This design was run with modified .lib files in place of the original ASAP7 PDK's. Gate delays, capacitances and power were changed (see the excerpt below), so these are not the results of the original ASAP7. The PDK's .lef, .gds and wire RC files are unchanged.

===== config.mk =====
export PLATFORM = asap7
export DESIGN_NAME = math_peak_34_flat
export DESIGN_NICKNAME = d
export VERILOG_FILES = /design/src/rtl/math_peak_34_if.sv /design/src/rtl/math_peak_34.sv /design/src/flat_wrapper.sv
export SDC_FILE = /design/constraint.sdc
export NUM_CORES = 1
export LEC_CHECK = 0
export BUFFER_PORTS_ARGS = -buffer_cell BUFx3_ASAP7_75t_R
export CAP_MARGIN = 20
export CORE_ASPECT_RATIO = 0.9
export CORE_MARGIN = 1
export CORE_UTILIZATION = 35
export CORNER = WC
export DETAILED_ROUTE_END_ITERATION = 12
export PLACE_DENSITY = 0.56
export SLEW_MARGIN = 30
export SYNTH_ARGS = -nofsm -noshare
export SYNTH_HDL_FRONTEND = slang
export SYNTH_SLANG_ARGS = --single-unit
export WC_NLDM_LIB_FILES = /design/modified/asap7sc7p5t_AO_RVT_SS_nldm_211120.lib /design/modified/asap7sc7p5t_INVBUF_RVT_SS_nldm_220122.lib /design/modified/asap7sc7p5t_OA_RVT_SS_nldm_211120.lib /design/modified/asap7sc7p5t_SIMPLE_RVT_SS_nldm_211120.lib /design/modified/asap7sc7p5t_SEQ_RVT_SS_nldm_220123.lib

===== constraint.sdc =====
# times in ps, capacitances in fF
create_clock -name clk -period 660 [get_ports clk]
set_clock_uncertainty 20 [all_clocks]
set_input_delay 33 -clock clk [delete_from_list [all_inputs] [get_ports clk]]
set_output_delay 33 -clock clk [all_outputs]
set_load 3 [all_outputs]

===== src/rtl/math_peak_34_if.sv =====
// Stream and result bundle for the windowed peak search.
// The master drives the sample stream; the slave is the peak-search core.
interface math_peak_34_if #(
  parameter int IW = 6
) ();
  logic              start;
  logic [33:0]       din;
  logic              din_vld;
  logic              busy;
  logic              dout_vld;
  logic [33:0]       peak;
  logic [IW-1:0]     peak_idx;
  logic [33+IW:0]    sum;

  modport master (
    output start, din, din_vld,
    input  busy, dout_vld, peak, peak_idx, sum
  );

  modport slave (
    input  start, din, din_vld,
    output busy, dout_vld, peak, peak_idx, sum
  );
endinterface


===== src/rtl/math_peak_34.sv =====
// Windowed peak search: max, index of max and sum over 2^IW accepted magnitudes.
// Results register one ena-cycle after the last sample of a window.
module math_peak_34 #(
  parameter int IW = 6
) (
  input  logic          clk,
  input  logic          rst,
  input  logic          ena,
  math_peak_34_if.slave bus
);
  localparam int SW = 34 + IW;
  localparam logic [0:0]    S_IDLE = 1'b0;
  localparam logic [0:0]    S_ACC  = 1'b1;
  localparam logic [IW-1:0] LAST_IDX = {IW{1'b1}};

  logic [0:0]    state_q, state_d;
  logic [IW-1:0] cnt_q, cnt_d;
  logic [33:0]   run_max_q, run_max_d;
  logic [IW-1:0] run_idx_q, run_idx_d;
  logic [SW-1:0] run_sum_q, run_sum_d;
  logic [33:0]   peak_q, peak_d;
  logic [IW-1:0] peak_idx_q, peak_idx_d;
  logic [SW-1:0] sum_q, sum_d;
  logic          dout_vld_q, dout_vld_d;

  logic          take_max;
  logic          last_sample;
  logic [33:0]   acc_max;
  logic [IW-1:0] acc_idx;
  logic [SW-1:0] acc_sum;

  always_comb begin
    // First sample of a window always loads; afterwards only a strict increase does.
    take_max    = (cnt_q == '0) || (bus.din > run_max_q);
    acc_max     = take_max ? bus.din : run_max_q;
    acc_idx     = take_max ? cnt_q : run_idx_q;
    acc_sum     = run_sum_q + SW'(bus.din);
    last_sample = (state_q == S_ACC) && bus.din_vld && (cnt_q == LAST_IDX);

    state_d    = state_q;
    cnt_d      = cnt_q;
    run_max_d  = run_max_q;
    run_idx_d  = run_idx_q;
    run_sum_d  = run_sum_q;
    peak_d     = peak_q;
    peak_idx_d = peak_idx_q;
    sum_d      = sum_q;
    dout_vld_d = 1'b0;

    if (last_sample) begin
      // A start coinciding with the last sample opens an empty fresh window.
      peak_d     = acc_max;
      peak_idx_d = acc_idx;
      sum_d      = acc_sum;
      dout_vld_d = 1'b1;
      state_d    = bus.start ? S_ACC : S_IDLE;
      cnt_d      = '0;
      run_max_d  = '0;
      run_idx_d  = '0;
      run_sum_d  = '0;
    end else if (bus.start) begin
      state_d   = S_ACC;
      run_idx_d = '0;
      if (bus.din_vld) begin
        cnt_d     = IW'(1);
        run_max_d = bus.din;
        run_sum_d = SW'(bus.din);
      end else begin
        cnt_d     = '0;
        run_max_d = '0;
        run_sum_d = '0;
      end
    end else if ((state_q == S_ACC) && bus.din_vld) begin
      cnt_d     = cnt_q + IW'(1);
      run_max_d = acc_max;
      run_idx_d = acc_idx;
      run_sum_d = acc_sum;
    end
  end

  always_ff @(posedge clk) begin
    if (rst) begin
      state_q    <= S_IDLE;
      cnt_q      <= '0;
      run_max_q  <= '0;
      run_idx_q  <= '0;
      run_sum_q  <= '0;
      peak_q     <= '0;
      peak_idx_q <= '0;
      sum_q      <= '0;
      dout_vld_q <= 1'b0;
    end else if (ena) begin
      state_q    <= state_d;
      cnt_q      <= cnt_d;
      run_max_q  <= run_max_d;
      run_idx_q  <= run_idx_d;
      run_sum_q  <= run_sum_d;
      peak_q     <= peak_d;
      peak_idx_q <= peak_idx_d;
      sum_q      <= sum_d;
      dout_vld_q <= dout_vld_d;
    end
  end

  assign bus.busy     = (state_q == S_ACC);
  assign bus.dout_vld = dout_vld_q;
  assign bus.peak     = peak_q;
  assign bus.peak_idx = peak_idx_q;
  assign bus.sum      = sum_q;
endmodule


===== src/flat_wrapper.sv =====
// flat-port wrapper written by rule: the top's interface ports become plain ports
module math_peak_34_flat 
#(
  parameter int IW = 6
)
  (clk, rst, ena, bus_start, bus_din, bus_din_vld, bus_busy, bus_dout_vld, bus_peak, bus_peak_idx, bus_sum);
  math_peak_34_if #(.IW(IW)) bus_i ();
  input  logic clk;
  input  logic rst;
  input  logic ena;
  input wire logic [$bits(bus_i.start)-1:0] bus_start;
  input wire logic [$bits(bus_i.din)-1:0] bus_din;
  input wire logic [$bits(bus_i.din_vld)-1:0] bus_din_vld;
  output wire logic [$bits(bus_i.busy)-1:0] bus_busy;
  output wire logic [$bits(bus_i.dout_vld)-1:0] bus_dout_vld;
  output wire logic [$bits(bus_i.peak)-1:0] bus_peak;
  output wire logic [$bits(bus_i.peak_idx)-1:0] bus_peak_idx;
  output wire logic [$bits(bus_i.sum)-1:0] bus_sum;
  assign bus_i.start = bus_start;
  assign bus_i.din = bus_din;
  assign bus_i.din_vld = bus_din_vld;
  assign bus_busy = bus_i.busy;
  assign bus_dout_vld = bus_i.dout_vld;
  assign bus_peak = bus_i.peak;
  assign bus_peak_idx = bus_i.peak_idx;
  assign bus_sum = bus_i.sum;
  math_peak_34 #(.IW(IW)) u_core (.clk(clk), .rst(rst), .ena(ena), .bus(bus_i));
endmodule

===== asap7_excerpts/config.mk =====
# Excerpt of asap7/config.mk
# A value set with ?= is a default, which the design's own settings replace.
export DONT_USE_CELLS          = *x1p*_ASAP7* *xp*_ASAP7*
export DONT_USE_CELLS          += SDF* ICG*
export MIN_ROUTING_LAYER       ?= M2
export MIN_CLK_ROUTING_LAYER   ?= M4
export MAX_ROUTING_LAYER       ?= M7

===== asap7_excerpts/tech.lef =====
# Excerpt of asap7/lef/asap7_tech_1x_201209.lef
LAYER M2
  TYPE ROUTING ;
  DIRECTION HORIZONTAL ;
  WIDTH 0.018 ;
  PITCH 0.045 0.036 ;
END M2
LAYER M3
  TYPE ROUTING ;
  DIRECTION VERTICAL ;
  PITCH 0.036 ;
  WIDTH 0.018 ;
END M3
LAYER M4
  TYPE ROUTING ;
  DIRECTION HORIZONTAL ;
  PITCH 0.048 ;
  WIDTH 0.024 ;
END M4
LAYER M5
  TYPE ROUTING ;
  DIRECTION VERTICAL ;
  PITCH 0.048 ;
  WIDTH 0.024 ;
END M5
LAYER M6
  TYPE ROUTING ;
  DIRECTION HORIZONTAL ;
  PITCH 0.064 ;
  WIDTH 0.032 ;
END M6
LAYER M7
  TYPE ROUTING ;
  DIRECTION VERTICAL ;
  PITCH 0.064 ;
  WIDTH 0.032 ;
  TYPE ROUTING ;
  DIRECTION VERTICAL ;
END M7
# Excerpt of asap7/lef/asap7sc7p5t_28_R_1x_220121a.lef
SITE asap7sc7p5t
  CLASS CORE ;
  SIZE 0.054 BY 0.270 ;
END asap7sc7p5t

===== asap7_excerpts/setRC.tcl =====
# Excerpt of asap7/setRC.tcl
# kohm/um and fF/um, for estimates until the routed wires are extracted.
set_layer_rc -layer M2 -resistance 4.62311E-02 -capacitance 1.84542E-01
set_layer_rc -layer M3 -resistance 3.63251E-02 -capacitance 1.53955E-01
set_layer_rc -layer M4 -resistance 2.03083E-02 -capacitance 1.89434E-01
set_layer_rc -layer M5 -resistance 1.93005E-02 -capacitance 1.71593E-01
set_layer_rc -layer M6 -resistance 1.18619E-02 -capacitance 1.76146E-01
set_layer_rc -layer M7 -resistance 1.25311E-02 -capacitance 1.47030E-01
set_wire_rc -signal -resistance 3.23151E-02 -capacitance 1.73323E-01
set_wire_rc -clock -resistance 5.13971E-02 -capacitance 1.44549E-01

===== asap7_excerpts/modified/cells.lib =====
/* modified .lib: these are not the original PDK's values */
/* An excerpt, not the whole library; the values are the modified ones that the flow read. Cells:
   for some kinds of gate, the type with the most total area after synthesis of run 1. It also
   covers part of the worst setup path after layout of run 1. Delay tables are given for some arcs
   of that path, cut to the rows and columns near its slews and loads. Of an arc's conditions, only
   those that set its delay on the path are kept. The other tables are samples, cut to their first
   index points. Units and nominal conditions, the same in each file, are given once. Everything
   else is left out. */
/* /design/modified/asap7sc7p5t_AO_RVT_SS_nldm_211120.lib (modified) */
library (asap7sc7p5t_AO_RVT_SS_nldm_211120) {
  delay_model : table_lookup;
  capacitive_load_unit (1,ff);
  leakage_power_unit : "1pW";
  time_unit : "1ps";
  voltage_unit : "1V";
  nom_voltage : 0.63;
  lu_table_template (delay_template_7x7_x1) {
    variable_1 : input_net_transition;
    variable_2 : total_output_net_capacitance;
  }
  power_lut_template (power_template_7x7_x1) {
    variable_1 : input_transition_time;
    variable_2 : total_output_net_capacitance;
  }
  cell (AO21x1_ASAP7_75t_R) {
    area : 0.08748;
    leakage_power () {
      value : 1276.46;
    }
    pin (Y) {
      direction : output;
      function : "(A1 * A2) + (B)";
      internal_power () {
        related_pin : "B";
        when : "(!A1 * !A2)";
        rise_power (power_template_7x7_x1) {
          index_1 ("5, 10, 20");
          index_2 ("0.72, 1.44");
          values ( \
            "0.0866958, 0.0895398", \
            "0.0841845, 0.0871386", \
            "0.0795672, 0.082181" \
          );
        }
      }
    }
    pin (A1) {
      direction : input;
      capacitance : 0.637987;
    }
    pin (A2) {
      direction : input;
      capacitance : 0.655032;
    }
    pin (B) {
      direction : input;
      capacitance : 0.656135;
    }
  }
  cell (AO21x2_ASAP7_75t_R) {
    area : 0.10206;
    pin (Y) {
      direction : output;
      function : "(A1 * A2) + (B)";
      timing () {
        related_pin : "A2";
        timing_sense : positive_unate;
        timing_type : combinational;
        cell_fall (delay_template_7x7_x1) {
          index_1 ("20, 40");
          index_2 ("11.52, 23.04");
          values ( \
            "37.2074, 52.5538", \
            "40.4, 55.7458" \
          );
        }
      }
    }
    pin (A1) {
      direction : input;
      capacitance : 0.638542;
    }
    pin (A2) {
      direction : input;
      capacitance : 0.656811;
    }
    pin (B) {
      direction : input;
      capacitance : 0.657557;
    }
  }
}
/* /design/modified/asap7sc7p5t_INVBUF_RVT_SS_nldm_220122.lib (modified) */
library (asap7sc7p5t_INVBUF_RVT_SS_nldm_211120) {
  lu_table_template (delay_template_7x7_x1) {
    variable_1 : input_net_transition;
    variable_2 : total_output_net_capacitance;
  }
  cell (BUFx2_ASAP7_75t_R) {
    area : 0.0729;
    leakage_power () {
      value : 1206.98;
    }
    pin (Y) {
      direction : output;
      function : "A";
    }
    pin (A) {
      direction : input;
      capacitance : 0.48624;
    }
  }
  cell (BUFx6f_ASAP7_75t_R) {
    area : 0.1458;
    pin (Y) {
      direction : output;
      function : "A";
      timing () {
        related_pin : "A";
        timing_sense : positive_unate;
        timing_type : combinational;
        cell_fall (delay_template_7x7_x1) {
          index_1 ("40, 80, 160");
          index_2 ("23.04, 46.08");
          values ( \
            "49.2045, 66.3438", \
            "59.0621, 76.2116", \
            "72.1778, 89.5169" \
          );
        }
      }
    }
    pin (A) {
      direction : input;
      capacitance : 1.07447;
    }
  }
  cell (INVx1_ASAP7_75t_R) {
    area : 0.04374;
    leakage_power () {
      value : 374.794;
    }
    pin (Y) {
      direction : output;
      function : "!A";
      timing () {
        related_pin : "A";
        timing_sense : negative_unate;
        timing_type : combinational;
        cell_rise (delay_template_7x7_x1) {
          index_1 ("5, 10");
          index_2 ("0.72, 1.44");
          values ( \
            "8.34627, 12.2836", \
            "9.83262, 13.7971" \
          );
        }
      }
    }
    pin (A) {
      direction : input;
      capacitance : 0.578766;
    }
  }
}
/* /design/modified/asap7sc7p5t_OA_RVT_SS_nldm_211120.lib (modified) */
library (asap7sc7p5t_OA_RVT_SS_nldm_211120) {
  lu_table_template (delay_template_7x7_x1) {
    variable_1 : input_net_transition;
    variable_2 : total_output_net_capacitance;
  }
  power_lut_template (power_template_7x7_x1) {
    variable_1 : input_transition_time;
    variable_2 : total_output_net_capacitance;
  }
  cell (OA211x2_ASAP7_75t_R) {
    area : 0.11664;
    leakage_power () {
      value : 1683.54;
    }
    pin (Y) {
      direction : output;
      function : "(A1 * B * C) + (A2 * B * C)";
      internal_power () {
        related_pin : "C";
        when : "(!A1 * A2 * B)";
        rise_power (power_template_7x7_x1) {
          index_1 ("5, 10");
          index_2 ("1.44, 2.88");
          values ( \
            "0.184581, 0.189418", \
            "0.183713, 0.188564" \
          );
        }
      }
    }
    pin (A1) {
      direction : input;
      capacitance : 0.511345;
    }
    pin (A2) {
      direction : input;
      capacitance : 0.543985;
    }
    pin (B) {
      direction : input;
      capacitance : 0.412384;
    }
    pin (C) {
      direction : input;
      capacitance : 0.423926;
    }
  }
  cell (OA21x2_ASAP7_75t_R) {
    area : 0.10206;
    pin (Y) {
      direction : output;
      function : "(A1 * B) + (A2 * B)";
      timing () {
        related_pin : "A2";
        timing_sense : positive_unate;
        timing_type : combinational;
        cell_fall (delay_template_7x7_x1) {
          index_1 ("10, 20, 40");
          index_2 ("1.44, 2.88");
          values ( \
            "37.1364, 42.3776", \
            "39.8447, 45.0909", \
            "45.9847, 51.2046" \
          );
        }
      }
    }
    pin (A1) {
      direction : input;
      capacitance : 0.579696;
    }
    pin (A2) {
      direction : input;
      capacitance : 0.613504;
    }
    pin (B) {
      direction : input;
      capacitance : 0.600717;
    }
  }
}
/* /design/modified/asap7sc7p5t_SIMPLE_RVT_SS_nldm_211120.lib (modified) */
library (asap7sc7p5t_SIMPLE_RVT_SS_nldm_211120) {
  lu_table_template (delay_template_7x7_x1) {
    variable_1 : input_net_transition;
    variable_2 : total_output_net_capacitance;
  }
  cell (AND2x2_ASAP7_75t_R) {
    area : 0.08748;
    leakage_power () {
      value : 2393.97;
    }
    pin (Y) {
      direction : output;
      function : "(A * B)";
      timing () {
        related_pin : "A";
        timing_sense : positive_unate;
        timing_type : combinational;
        cell_rise (delay_template_7x7_x1) {
          index_1 ("5, 10, 20");
          index_2 ("1.44, 2.88, 5.76");
          values ( \
            "16.4323, 19.7272, 25.5304", \
            "17.2604, 20.5536, 26.3609", \
            "18.7816, 22.0646, 27.8701" \
          );
        }
      }
    }
    pin (A) {
      direction : input;
      capacitance : 0.474346;
    }
    pin (B) {
      direction : input;
      capacitance : 0.519811;
    }
  }
  cell (MAJx2_ASAP7_75t_R) {
    area : 0.13122;
    leakage_power () {
      value : 3094.25;
    }
    pin (Y) {
      direction : output;
      function : "(A * B) + (A * C) + (B * C)";
      timing () {
        related_pin : "A";
        timing_sense : positive_unate;
        timing_type : combinational;
        cell_rise (delay_template_7x7_x1) {
          index_1 ("5, 10");
          index_2 ("1.44, 2.88, 5.76");
          values ( \
            "32.0271, 37.9755, 48.2764", \
            "33.5678, 39.4996, 49.813" \
          );
        }
      }
    }
    pin (A) {
      direction : input;
      capacitance : 0.655938;
    }
    pin (B) {
      direction : input;
      capacitance : 1.23455;
    }
    pin (C) {
      direction : input;
      capacitance : 1.04149;
    }
  }
  cell (NAND2x1_ASAP7_75t_R) {
    area : 0.08748;
    leakage_power () {
      value : 754.726;
    }
    pin (Y) {
      direction : output;
      function : "(!A) + (!B)";
      timing () {
        related_pin : "B";
        timing_sense : negative_unate;
        timing_type : combinational;
        cell_rise (delay_template_7x7_x1) {
          index_1 ("40, 80");
          index_2 ("0.72, 1.44");
          values ( \
            "20.795, 26.4489", \
            "27.6958, 35.381" \
          );
        }
      }
    }
    pin (A) {
      direction : input;
      capacitance : 1.10063;
    }
    pin (B) {
      direction : input;
      capacitance : 1.10009;
    }
  }
  cell (NOR2x1_ASAP7_75t_R) {
    area : 0.08748;
    leakage_power () {
      value : 1501.31;
    }
    pin (Y) {
      direction : output;
      function : "(!A * !B)";
      timing () {
        related_pin : "A";
        timing_sense : negative_unate;
        timing_type : combinational;
        cell_rise (delay_template_7x7_x1) {
          index_1 ("5, 10, 20");
          index_2 ("0.72, 1.44, 2.88");
          values ( \
            "8.78516, 11.7147, 17.5099", \
            "9.81338, 12.7647, 18.5837", \
            "11.5934, 14.5667, 20.4211" \
          );
        }
      }
    }
    pin (A) {
      direction : input;
      capacitance : 1.10004;
    }
    pin (B) {
      direction : input;
      capacitance : 1.11812;
    }
  }
  cell (OR3x1_ASAP7_75t_R) {
    area : 0.08748;
    leakage_power () {
      value : 877.27;
    }
    pin (Y) {
      direction : output;
      function : "(A) + (B) + (C)";
    }
    pin (A) {
      direction : input;
      capacitance : 0.565654;
    }
    pin (B) {
      direction : input;
      capacitance : 0.52623;
    }
    pin (C) {
      direction : input;
      capacitance : 0.526767;
    }
  }
  cell (OR4x1_ASAP7_75t_R) {
    area : 0.10206;
    pin (Y) {
      direction : output;
      function : "(A) + (B) + (C) + (D)";
      timing () {
        related_pin : "D";
        timing_sense : positive_unate;
        timing_type : combinational;
        cell_fall (delay_template_7x7_x1) {
          index_1 ("20, 40");
          index_2 ("0.72, 1.44");
          values ( \
            "40.5994, 44.8956", \
            "42.7664, 47.0676" \
          );
        }
      }
    }
    pin (A) {
      direction : input;
      capacitance : 0.570608;
    }
    pin (B) {
      direction : input;
      capacitance : 0.525176;
    }
    pin (C) {
      direction : input;
      capacitance : 0.521029;
    }
    pin (D) {
      direction : input;
      capacitance : 0.540694;
    }
  }
  cell (XNOR2x1_ASAP7_75t_R) {
    area : 0.17496;
    pin (Y) {
      direction : output;
      function : "(A * B) + (!A * !B)";
      timing () {
        related_pin : "A";
        timing_sense : positive_unate;
        timing_type : combinational;
        when : "B";
        cell_fall (delay_template_7x7_x1) {
          index_1 ("20, 40, 80");
          index_2 ("0.72, 1.44, 2.88, 5.76");
          values ( \
            "26.0775, 28.9602, 34.4439, 44.8666", \
            "31.2077, 34.1993, 39.7033, 50.2801", \
            "38.7222, 41.9068, 47.5599, 58.2188" \
          );
        }
      }
    }
    pin (A) {
      direction : input;
      capacitance : 1.83889;
    }
    pin (B) {
      direction : input;
      capacitance : 1.85053;
    }
  }
  cell (XNOR2x2_ASAP7_75t_R) {
    area : 0.16038;
    leakage_power () {
      value : 2525.57;
    }
    pin (Y) {
      direction : output;
      function : "(A * B) + (!A * !B)";
    }
    pin (A) {
      direction : input;
      capacitance : 1.19089;
    }
    pin (B) {
      direction : input;
      capacitance : 1.1336;
    }
  }
}
/* /design/modified/asap7sc7p5t_SEQ_RVT_SS_nldm_220123.lib (modified) */
library (asap7sc7p5t_SEQ_RVT_SS_nldm_220123) {
  lu_table_template (delay_template_7x7) {
    variable_1 : input_net_transition;
    variable_2 : total_output_net_capacitance;
  }
  power_lut_template (passive_power_template_7x1) {
    variable_1 : input_transition_time;
  }
  cell (DFFHQNx1_ASAP7_75t_R) {
    area : 0.2916;
    leakage_power () {
      value : 3085.28;
    }
    pin (QN) {
      direction : output;
      function : "IQN";
      timing () {
        related_pin : "CLK";
        timing_sense : non_unate;
        timing_type : rising_edge;
        cell_fall (delay_template_7x7) {
          index_1 ("10, 20");
          index_2 ("2.88, 5.76");
          values ( \
            "64.5058, 77.8372", \
            "67.0323, 80.3691" \
          );
        }
      }
    }
    pin (CLK) {
      direction : input;
      capacitance : 0.544898;
      internal_power () {
        when : "(!D * !QN)";
        fall_power (passive_power_template_7x1) {
          index_1 ("5, 10, 20");
          values ( \
            "0.573154, 0.570483, 0.56528" \
          );
        }
      }
    }
    pin (D) {
      direction : input;
      capacitance : 0.640166;
    }
    ff (IQN,IQNN) {
      clocked_on : "CLK";
      next_state : "!D";
    }
  }
}

The following results are with the modified .lib, not the original.
# ---- Cells and area after synthesis of run 1, for the excerpt's cell types
# cell n area_um2
set synth_cell_usage {}
lappend synth_cell_usage {DFFHQNx1 168 48.989}
lappend synth_cell_usage {OA211x2 143 16.680}
lappend synth_cell_usage {OA21x2 125 12.758}
lappend synth_cell_usage {AO21x1 122 10.673}
lappend synth_cell_usage {NAND2x1 112 9.798}
lappend synth_cell_usage {XNOR2x2 52 8.340}
lappend synth_cell_usage {BUFx2 114 8.311}
lappend synth_cell_usage {INVx1 167 7.305}
lappend synth_cell_usage {AND2x2 74 6.474}
lappend synth_cell_usage {NOR2x1 40 3.499}
lappend synth_cell_usage {MAJx2 20 2.624}
lappend synth_cell_usage {OR3x1 26 2.274}
lappend synth_cell_usage {OR4x1 16 1.633}
lappend synth_cell_usage {BUFx6f 4 0.583}
lappend synth_cell_usage {XNOR2x1 1 0.175}
lappend synth_cell_usage {{other types (26)} 260 33.986}
lappend synth_cell_usage {total 1444 174.100}

# ---- Worst setup path after layout of run 1, arc by arc
# With extracted wires. A load is pins plus wire; the timer also models wire resistance, so a delay can differ from the table's value at that load.
dict set report layout_path_start {
  kind {register -> register}
  launch_clk_at_ps 105.5
}
# cell pins edge_in_out input_wire_delay_ps input_transition_ps fanout load_cap_fF arc_delay_ps t_out_ps
set layout_arcs {}
lappend layout_arcs {DFFHQNx1 CLK->QN rise->fall 0.0 19.3 4 5.46 78.7 184.2}
lappend layout_arcs {XNOR2x1 A->Y fall->fall 0.2 56.8 3 1.84 38.9 223.4}
lappend layout_arcs {OR4x1 D->Y fall->fall 0.1 27.5 1 0.45 39.8 263.3}
lappend layout_arcs {OA211x2 C->Y fall->fall 0.0 13.0 1 0.69 54.1 317.4}
lappend layout_arcs {OA21x2 A2->Y fall->fall 0.1 20.2 1 0.52 36.5 354.0}
lappend layout_arcs {OA211x2 B->Y fall->fall 0.0 13.0 1 1.04 53.0 407.1}
lappend layout_arcs {AO21x2 A2->Y fall->fall 0.1 21.8 21 21.59 47.1 454.4}
lappend layout_arcs {BUFx6f A->Y fall->fall 5.6 71.6 27 23.90 54.3 514.3}
lappend layout_arcs {NAND2x1 B->Y fall->rise 7.5 52.8 2 1.23 27.5 549.2}
lappend layout_arcs {OA211x2 B->Y rise->rise 0.1 33.7 1 0.67 42.5 591.8}
lappend layout_arcs {OA211x2 A2->Y rise->rise 0.1 17.7 1 0.70 37.2 629.0}
dict set report layout_path_end {
  arrival_ps 629.0
  required_time_ps 725.7
  slack_ps 96.6
}

The following results are with the modified .lib, not the original.
==> metrics.md, run 1 <==
| Metric | Value |
|---|---|
| Sequential cell area fraction in the yosys report | 28.1% |
| Final Max Slew Viols | 0 |
| Share of layout cells above drive strength 1 | 46.3% |
| Synth cell types | 41 |
| DIE AREA | 591 um^2 |
| Crit path DAT | 629 ps |
| Rel. slew slack | 35.7% |
| DRT Pass-1 Iters | 4 |
| RSZ-0062 raised after global routing | no |
| Initial Util | 35.3% |
| Slack of the critical path | 96.6 ps |
| Kind of critical path | flop to flop |
| Grt total ovfl | 0 |
| M4 GRT Util | 2.43% |
| Period utilization | 85.4% |
| Clock Latency Late Sink | 106 ps |
| Pin count of the biggest net entering global routing | 50 |
| DP Area | 182 um^2 |
| Vias in the first global route | 12243 |
| Die height | 23.2 um |
| HPWL after DPL | 3180 um |
| Core ar. | 494 um^2 |
| Total GRT Usage | 9.18% |
| Class of the worst hold path | input pin to flop |
| Final hold vios | 0 |
| Required @ worst endpoint | 726 ps |
| Hold EP | u_core.run_sum_q[0]$_SDFFE_PP0P_ |
| Ys Warns | 1 |
| I/O Buffers | 120 |
| Fmax | 1780 MHz |
| Num ports | 121 |
| Status | complete, no violations |
| Synthesis-to-layout area growth | 11.7% |
| Via/cell ratio | 7.91 |
| Num CTS Buffers | 17 |
| Tmin final | 563 ps |
| Syn avg cell area | 0.121 um^2 |
| Critical path launch point type | flop |
| Clk slew on worst S/H paths | 19 ps |
| Residual DRC | 0 |
| GR M2 Demand/Resource | 22.5% |
| Final GP Congestion | 0.575 |
| Crit-path max FO | 27 |
| Hold path depth | 6 |
| Mapped Cells | 1444 |
| Hold slack | 4.93 ps |
| Post-synth ARST share | 0% |
| Nets@finish | 1580 |
| Initial drt markers | 303 |
| Final setup viols | 0 |
| Clock Tree Root | BUFx8 |
| CTS Sinks | 168 |
| GR peak layer | M2 |
| Setup TNS | 0 ps |
| Placement Rows | 78 |
| CTS tree | done |
| Die width | 25.5 um |
| Register-to-Register Path Depth | 10 |
| Synth Flop Type | DFFHQNx1 |
| GR Util M3 | 17.6% |
| Reg2reg end | u_core.run_max_q[3]$_SDFFE_PP0P_ |
| Synth Cell Area | 174 um^2 |
| Max Buffers Root-to-Sink | 2 |
| H-tree levels | 4 |
| # diodes | 0 |
| Via count | 13510 |
| Register bit total from synthesis | 168 |
| Mapped Nets | 1484 |
| Leak | 2090 nW |
| Post-Place Worst Slack | 103 ps |
| Post-route ant nets | 0 |
| First-pass GRT wire length | 6750 um |
| Critical Path End Type | flop |
| Design area | 195 um^2 |
| Worst slew pin tran | 206 ps |
| R2r setup slk | 97 ps |
| PD cells | 4600 nW/um^2 |
| Worst VDD drop | 1.65 mV |
| WL per Instance | 2.62 um |
| FF-to-FF Start | u_core.run_max_q[30]$_SDFFE_PP0P_ |
| Hold_sp | bus_din[0] |
| Max Cap Violations | 0 |
| Routed Wire Length | 4480 um |
-- power by group --
part | total, W | internal, W | switching, W
clock | 0.000359 | 0.000239 | 0.000120
combinational | 0.000205 | 0.000108 | 0.0000953
sequential | 0.000330 | 0.000318 | 0.0000120
total | 0.000895 | 0.000666 | 0.000227
-- sequential cells by signal, indices dropped and copies added, names as in the netlist --
| register | flops |
|---|---|
| u_core.bus.busy | 1 |
| u_core.bus.dout_vld | 1 |
| u_core.bus.peak | 34 |
| u_core.bus.peak_idx | 6 |
| u_core.bus.sum | 40 |
| u_core.cnt_q | 6 |
| u_core.run_idx_q | 6 |
| u_core.run_max_q | 34 |
| u_core.run_sum_q | 40 |
-- cell families after synthesis --
logic type	after synthesis	synth area share (%)
buffers and inverters	299	10.3
AOI/OAI and AO/OA	517	33.5
and+or+nand+nor	353	18.5
xor gates and xnor gates	86	7.93
adders and majority gates	21	1.62
DFF	168	28.1
-- timing repair --
action,in CTS,in global routing
setup buffers,0,0
hold buffers,56,0
hold endpoints to repair,118,0
gates resized for setup,0,0
-- Yosys cell counts (all sizes together) (5+ instances only) --
| cell | n | area share, % |
|---|---|---|
| XNOR2 | 53 | 4.9 |
| NAND3 | 5 | 0.46 |
| AO22 | 23 | 1.7 |
| OR2 | 16 | 0.80 |
| AND4 | 23 | 1.3 |
| OR3 | 26 | 1.3 |
| OA21 | 125 | 7.3 |
| NOR2 | 40 | 2.0 |
| AND3 | 31 | 1.6 |
| AND5 | 7 | 0.47 |
| AO21 | 122 | 6.1 |
| BUF | 132 | 6.1 |
| OR4 | 16 | 0.94 |
| OAI21 | 6 | 0.40 |
| NAND2 | 112 | 5.6 |
| AO32 | 10 | 0.67 |
| XOR2 | 33 | 3.0 |
| MAJ | 20 | 1.5 |
| AO221 | 31 | 2.6 |
| DFFHQN | 168 | 28 |
| AOI211 | 9 | 0.90 |
| AND2 | 74 | 3.7 |
| INV | 167 | 4.2 |
| OA211 | 143 | 9.6 |
| AOI21 | 27 | 1.8 |
-- cell type report --
type / instances / area (um^2)
fill: 2469 / 299
multi-input combinational: 977 / 107
sequential: 168 / 49.0
timing repair buffer: 209 / 19.0
inverter: 167 / 7.35
clock buffer: 23 / 6.36
tap: 156 / 4.55
clock inverter: 9 / 1.12
-- per-stage QoR --
step,util (%),power [W],cells
global placement,36.7,0.000535,1614
floorplan,-,0.000517,1444
detailed placement,36.9,0.000537,1617
finish,39.4,0.000895,1709
global route,39.4,0.000916,1709
CTS,39.2,0.000897,1705
-- placed cells by master (no fill, tap or decap), types with 11 or more instances in the layout --
master / count
OR4x1: 16
BUFx2: 56
OA21x2: 125
XOR2x2: 33
OR2x2: 16
AO221x1: 31
OR3x1: 26
AND2x2: 74
AO22x1: 23
INVx1: 166
OA211x2: 143
BUFx6f: 11
BUFx16f: 19
AND4x1: 23
NAND2x1: 112
AND3x1: 31
NOR2x1: 40
AO21x1: 121
DFFHQNx1: 168
BUFx3: 138
XNOR2x2: 52
MAJx2: 20
AOI21x1: 27
-- critical path: stages (launching register included) --
cell and delay [ps]:
DFFHQNx1 79, XNOR2x1 39, OR4x1 40, OA211x2 54, OA21x2 37, OA211x2 53
AO21x2 47, BUFx6f 54, NAND2x1 27, OA211x2 43, OA211x2 37
-- how the worst max path moves through the flow --
stage | start | endpoint | slack, ps
5_1_grt | u_core.run_max_q[30]$_SDFFE_PP0P_ | u_core.run_max_q[3]$_SDFFE_PP0P_ | 83
3_3_place_gp | u_core.run_max_q[30]$_SDFFE_PP0P_ | u_core.run_max_q[28]$_SDFFE_PP0P_ | 105
6_report | u_core.run_max_q[30]$_SDFFE_PP0P_ | u_core.run_max_q[3]$_SDFFE_PP0P_ | 97
3_5_place_dp | u_core.run_max_q[30]$_SDFFE_PP0P_ | u_core.run_max_q[28]$_SDFFE_PP0P_ | 103
4_1_cts | u_core.run_max_q[30]$_SDFFE_PP0P_ | u_core.run_max_q[3]$_SDFFE_PP0P_ | 101
2_1_floorplan | u_core.run_max_q[30]$_SDFFE_PP0P_ | u_core.run_idx_q[4]$_SDFFE_PP0P_ | 146
-- per-layer routing --
| metal | wire length, um | part of all wire, % |
|---|---|---|
| M7 | 0 | 0 |
| M6 | 0 | 0 |
| M5 | 102 | 2.3 |
| M4 | 325 | 7.3 |
| M3 | 2100 | 47 |
| M2 | 1950 | 43 |
(Power assumes the default switching activity.)
==> run 2, diff against run 1 <==
--- a/config.mk
+++ b/config.mk
@@ -14,5 +14,5 @@
 export DETAILED_ROUTE_END_ITERATION = 12
 export PLACE_DENSITY = 0.56
-export SLEW_MARGIN = 30
+export SLEW_MARGIN = 20
 export SYNTH_ARGS = -nofsm -noshare
 export SYNTH_HDL_FRONTEND = slang
==> constraint.sdc (replaced) <==
# times in ps, capacitances in fF
create_clock -name clk -period 660 [get_ports clk]
set_clock_uncertainty 20 [all_clocks]
set_input_delay 99 -clock clk [delete_from_list [all_inputs] [get_ports clk]]
set_output_delay 99 -clock clk [all_outputs]
set_load 3 [all_outputs]
The following results are with the modified .lib, not the original.
==> run 2 against run 1 <==
Hold slack better by 9.7 ps. Largest power group unchanged. Total power is 1.6% lower. Sequential cell count stayed put. Clock power is 2% lower. Count of clock-buffer cells in the layout is 1 lower. Setup slack worse by 8.4 ps.
==> metrics.md, run 2 (synthesis results as in run 1) <==
| Metric | Value |
|---|---|
| Status | complete, no violations (unchanged) |
| Total GRT Usage | 8.94% (was 9.18%) |
| Post-Place Worst Slack | 46.7 ps (was 103 ps) |
| RSZ-0062 raised after global routing | no (unchanged) |
| Final hold vios | 0 (unchanged) |
| Max Buffers Root-to-Sink | 2 (unchanged) |
| Switch Pwr | 0.000225 W (was 0.000227 W) |
| Leak | 2020 nW (was 2090 nW) |
| Clk slew on worst S/H paths | 19 ps (about the same) |
| First-pass GRT wire length | 6580 um (was 6750 um) |
| Critical Path End Type | flop (unchanged) |
| Internal | 0.000653 W (was 0.000666 W) |
| Num ports | 121 (unchanged) |
| Critical path origin | u_core.run_max_q[30]$_SDFFE_PP0P_ (unchanged) |
| M3 wire len | 2030 um (was 2100 um) |
| Grt total ovfl | 0 (unchanged) |
| Initial drt markers | 319 (was 303) |
| CTS tree | done (unchanged) |
| Comb pwr share | 22.4% (was 22.9%) |
| Commonest non-fill, non-tap cell in the layout | DFFHQNx1 (unchanged) |
| Critical path launch point type | flop (unchanged) |
| Cts hold-fix bufs | 0 (was 56) |
| I/O Buffers | 120 (unchanged) |
| Clock Tree Root | BUFx8 (unchanged) |
| Clock Latency Late Sink | 106 ps (about the same) |
| Seq pwr share | 37.6% (was 36.9%) |
| Post-CTS Setup Bufs | 0 (unchanged) |
| DRT Pass-1 Iters | 4 (unchanged) |
| Placement Rows | 78 (unchanged) |
| Slowest CP cell | DFFHQNx1 (unchanged) |
| Initial Util | 35.3% (unchanged) |
| Clock share of power | 40.0% (was 40.1%) |
| Routed length on M2 | 1880 um (was 1950 um) |
| Fmax | 1750 MHz (was 1780 MHz) |
| Tmin final | 572 ps (was 563 ps) |
| Switch share | 25.6% (was 25.4%) |
| Kind of critical path | flop to flop (unchanged) |
| M4 wire length | 346 um (was 325 um) |
| Synthesis-to-layout area growth | 8.34% (was 11.7%) |
| Class of the worst hold path | input pin to flop (unchanged) |
| Period utilization | 86.6% (was 85.4%) |
| Via/cell ratio | 7.97 (was 7.91) |
| WL per Instance | 2.66 um (was 2.62 um) |
| FF-to-FF Start | u_core.run_max_q[30]$_SDFFE_PP0P_ (unchanged) |
| Placed cell count | 1613 (was 1617) |
| Nets@finish | 1516 (was 1580) |
| Via count | 13107 (was 13510) |
| Crit path cell chain | XNOR2x1 > OR4x1 > OA211x2 > OA21x2 > OA211x2 > AO21x2 > BUFx6f > NAND2x1 > OA211x2 > OA211x2 (unchanged) |
| Post-route ant nets | 0 (unchanged) |
| Crit-path max FO | 24 (was 27) |
| Die height | 23.2 um (unchanged) |
| # diodes | 0 (unchanged) |
| Most frequent cells in the layout | DFFHQNx1, INVx1, OA211x2 (unchanged) |
| Worst path most repeated cell | OA211x2 (unchanged) |
| Core ar. | 494 um^2 (unchanged) |
| Final GP Congestion | 0.567 (was 0.575) |
| H-tree levels | 4 (unchanged) |
| Final Max Slew Viols | 0 (unchanged) |
| Share of layout cells above drive strength 1 | 44.0% (was 46.3%) |
| Hold_sp | rst (was bus_din[0]) |
| Number of fill cells | 2465 (was 2469) |
| DIE AREA | 591 um^2 (unchanged) |
| Setup TNS | 0 ps (unchanged) |
| Post-cts sizing count | 0 (unchanged) |
| Vias in the first global route | 11851 (was 12243) |
| Crit path DAT | 639 ps (was 629 ps) |
| PD cells | 4670 nW/um^2 (was 4600 nW/um^2) |
| Worst slew pin tran | 224 ps (was 206 ps) |
| Required @ worst endpoint | 727 ps (was 726 ps) |
| Rel. slew slack | 30.1% (was 35.7%) |
| Max Cap Violations | 0 (unchanged) |
| Routed Wire Length | 4380 um (was 4480 um) |
| DP Area | 181 um^2 (was 182 um^2) |
| Die width | 25.5 um (unchanged) |
| Multi-input combinational cell area | 107 um^2 (unchanged) |
| Residual DRC | 0 (unchanged) |
| Design area | 189 um^2 (was 195 um^2) |
| Num CTS Buffers | 17 (unchanged) |
| Slack of the critical path | 88.2 ps (was 96.6 ps) |
| Final setup viols | 0 (unchanged) |
| Pin count of the biggest net entering global routing | 72 (was 50) |
| CTS Sinks | 168 (unchanged) |
| Register Area | 49.0 um^2 (unchanged) |
| Post-Layout Cell Count | 1645 (was 1709) |
| Worst VDD drop | 1.69 mV (was 1.65 mV) |
| HPWL after DPL | 3110 um (was 3180 um) |
| Crit-path max cell delay | 80 ps (was 79 ps) |
-- run 2: critical path: cells and delay by family (launching register included) --
| kind | cells | cell delay [ps] |
|---|---|---|
| AND/OR/NAND/NOR | 2 | 68 |
| XOR/XNOR | 1 | 39 |
| AO/OA/AOI/OAI | 6 | 279 |
| flip-flops | 1 | 80 |
| buffers and inverters | 1 | 52 |
-- run 2: metal layers --
layer	track usage [%]	share of wire (%)
M2	21.6	43
M3	16.9	46
M4	2.65	7.9
M5	2.69	3.0
M6	0	0
M7	0	0
-- run 2: final timing paths --
path	end	slack (ps)	depth (start not counted)
worst max-delay path	u_core.run_max_q[7]$_SDFFE_PP0P_	88	10
worst max register to register	u_core.run_max_q[7]$_SDFFE_PP0P_	88	10
worst min-delay path	u_core.bus.peak_idx[5]$_SDFFE_PP0P_	15	2
worst min register to register	u_core.bus.sum[29]$_SDFFE_PP0P_	36	1
-- run 2: power groups by stage --
stage	clock [W]	sequential (W)	combinational (W)
detailed placement	0	0.000339	0.000197
global placement	0	0.000339	0.000196
finish	0.000352	0.000331	0.000197
global route	0.000364	0.000331	0.000205
CTS	0.000356	0.000331	0.000197
floorplan	0	0.000336	0.000181
-- run 2: through the flow --
step           hold slack (ps)  power (W)  util [%]
6_report                  14.6   0.000880      38.2
5_1_grt                   11.2   0.000900      38.2
4_1_cts                   9.92   0.000884      38.2
3_5_place_dp              35.9   0.000536      36.8
3_3_place_gp              35.9   0.000535      36.8
2_1_floorplan             33.5   0.000517         -
-- run 2: area by class of cell --
| cell class | count | share of cell area [%] |
|---|---|---|
| clock inverter | 10 | 0.526 |
| sequential | 168 | 26.0 |
| tap | 156 | 2.41 |
| timing repair buffer | 145 | 7.10 |
| multi-input combinational | 977 | 56.8 |
| clock buffer | 22 | 3.26 |
| inverter | 167 | 3.90 |
==> run 3, diff against run 2 <==
MAX_ROUTING_LAYER = M5   (was unset)
SLEW_MARGIN = unset   (was 20)
clock period = 545 ps   (was 660 ps; I/O delays follow)
The following results are with the modified .lib, not the original.
==> run 3 against run 2 <==
Total power up 21%. Combinational power grew 26%. Non-clock buffer count grew 44. Design area up 2.1%. Register-to-register slack lost 74 ps. Routed wire length shrank 0.18%. Die area unchanged. Count of clock-buffer cells in the layout did not move. Global-route usage up 2.6 points. Utilization up 0.82 points. Critical path depth is the same. Critical endpoint is now u_core.run_max_q[6]$_SDFFE_PP0P_.
==> metrics.md, run 3 (synthesis results as in run 1) <==
| Metric | Value |
|---|---|
| Hold slack | 4.14 ps (was 14.6 ps) |
| H-tree levels | 4 (unchanged) |
| Routed length on M2 | 1880 um (about the same) |
| Initial drt markers | 319 (unchanged) |
| Total Power | 0.00107 W (was 0.000880 W) |
| Buf+Inv Stages, Crit Path | 1 (unchanged) |
| Num ports | 121 (unchanged) |
| CTS Sinks | 168 (unchanged) |
| Share of layout cells above drive strength 1 | 45.6% (was 44.0%) |
| HPWL after DPL | 3200 um (was 3110 um) |
| Placement Rows | 78 (unchanged) |
| Crit path cell chain | XNOR2x1 > OR4x1 > OA211x2 > OA21x2 > OA211x2 > AO21x2 > BUFx6f > NAND2x1 > OA211x2 > OA211x2 (unchanged) |
| Final hold vios | 0 (unchanged) |
| Worst VDD drop | 1.97 mV (was 1.69 mV) |
| Tmin final | 530 ps (was 572 ps) |
| Crit-path max FO | 26 (was 24) |
| DP Area | 185 um^2 (was 181 um^2) |
| Core ar. | 494 um^2 (unchanged) |
| Leak | 2080 nW (was 2020 nW) |
| Nets@finish | 1560 (was 1516) |
| Number of fill cells | 2407 (was 2465) |
| Slowest CP cell | DFFHQNx1 (unchanged) |
| Grt total ovfl | 0 (unchanged) |
| CP top delay family | compound AO/OA/AOI/OAI gates (unchanged) |
| Max Cap Violations | 0 (unchanged) |
| Kind of critical path | flop to flop (unchanged) |
| Worst path most repeated cell | OA211x2 (unchanged) |
| RSZ-0062 raised after global routing | no (unchanged) |
| Period utilization | 97.3% (was 86.6%) |
| Final GP Congestion | 0.625 (was 0.567) |
| CTS tree | done (unchanged) |
| Total GRT Usage | 11.6% (was 8.94%) |
| PD cells | 5530 nW/um^2 (was 4670 nW/um^2) |
| Critical Path End Type | flop (unchanged) |
| Placed cell count | 1655 (was 1613) |
| M4 wire length | 327 um (was 346 um) |
| Most frequent cells in the layout | BUFx3, DFFHQNx1, INVx1 (was DFFHQNx1, INVx1, OA211x2) |
| Max Buffers Root-to-Sink | 2 (unchanged) |
| Via count | 13363 (was 13107) |
| First-pass GRT wire length | 6600 um (was 6580 um) |
| Initial Util | 35.3% (unchanged) |
| M3 wire len | 2070 um (was 2030 um) |
| DIE AREA | 591 um^2 (unchanged) |
| Commonest non-fill, non-tap cell in the layout | BUFx3 (was DFFHQNx1) |
| Num CTS Buffers | 17 (unchanged) |
| I/O Buffers | 120 (unchanged) |
| Die height | 23.2 um (unchanged) |
| DRT Pass-1 Iters | 4 (unchanged) |
| Vias in the first global route | 11980 (was 11851) |
| Class of the worst hold path | input pin to flop (unchanged) |
| Routed Wire Length | 4370 um (was 4380 um) |
| Clock Tree Root | BUFx8 (unchanged) |
| Worst slew pin tran | 202 ps (was 224 ps) |
| Final Max Slew Viols | 0 (unchanged) |
| Post-route ant nets | 0 (unchanged) |
| Clk slew on worst S/H paths | 21 ps (was 19 ps) |
| Post-Layout Cell Count | 1689 (was 1645) |
| Residual DRC | 0 (unchanged) |
| Synthesis-to-layout area growth | 10.7% (was 8.34%) |
| Design area | 193 um^2 (was 189 um^2) |
| Final setup viols | 0 (unchanged) |
| WL per Instance | 2.59 um (was 2.66 um) |
| Status | complete, no violations (unchanged) |
| Clock Latency Late Sink | 107 ps (was 106 ps) |
| Rel. slew slack | 36.8% (was 30.1%) |
| Fmax | 1890 MHz (was 1750 MHz) |
| Post-cts sizing count | 0 (unchanged) |
| Crit path DAT | 594 ps (was 639 ps) |
| Die width | 25.5 um (unchanged) |
| # diodes | 0 (unchanged) |
| Critical path launch point type | flop (unchanged) |
| Pin count of the biggest net entering global routing | 71 (was 72) |
| Via/cell ratio | 7.91 (was 7.97) |
| Required @ worst endpoint | 609 ps (was 727 ps) |
| Crit-path max cell delay | 65 ps (was 80 ps) |
==> run 3: layout make-up <==
cell class | instances | area [um^2] | area share (%)
flip-flops and latches | 168 | 49.0 | 25.4
inverters | 167 | 7.35 | 3.81
well taps | 156 | 4.55 | 2.36
multi-input cells | 977 | 107 | 55.6
clock buffers | 22 | 5.98 | 3.10
repair buffers | 189 | 17.4 | 9.02
clock inverters | 10 | 1.21 | 0.628
==> run 3: report_power, final <==
part,switching [W],internal (W),leakage (nW)
clock network,0.000144,0.000274,91.7
registers,0.0000140,0.000385,429
logic,0.000115,0.000132,1550
==> run 3: metrics by stage <==
stage / TNS, ps / worst slack [ps] / utilization (%)
after global placement: -84.1 / -10.9 / 37.5
after detailed placement: -99.6 / -11.6 / 37.5
final: 0 / 14.5 / 39.0
after global routing: 0 / 7.91 / 39.0
after CTS: 0 / 21.4 / 39.0
after floorplan: 0 / 1.61 / -
==> run 3: tightest hold or removal path: cells and delay by family <==
kind	cells	cell delay, ps
compound gates	1	14
buf+inv	1	28
simple gates	1	14
==> run 3: what timing repair did <==
item                                   CTS  global route
setup buffers                            0             0
endpoints found under the hold margin    2             0
hold buffers                             2             0
==> run 3: worst paths after layout <==
kind / start / to / slack, ps / cells after the start
setup / recovery: u_core.run_max_q[30]$_SDFFE_PP0P_ / u_core.run_max_q[6]$_SDFFE_PP0P_ / 15 / 10
setup reg to reg: u_core.run_max_q[30]$_SDFFE_PP0P_ / u_core.run_max_q[6]$_SDFFE_PP0P_ / 15 / 10
hold reg to reg: u_core.bus.peak_idx[5]$_SDFFE_PP0P_ / u_core.bus.peak_idx[5]$_SDFFE_PP0P_ / 35 / 1
hold / removal: ena / u_core.cnt_q[5]$_SDFFE_PP0P_ / 4 / 3
==> run 3: metal layers <==
metal  vias to the layer above  track usage [%]  part of all wire, %
M4                          90             2.50                  7.5
M2                        7485             21.7                   43
M5                           0             1.76                  2.1
M1                        5181                -                    -
M3                         607             17.2                   47
M6                           0                -                    0
M7                           -                -                    0
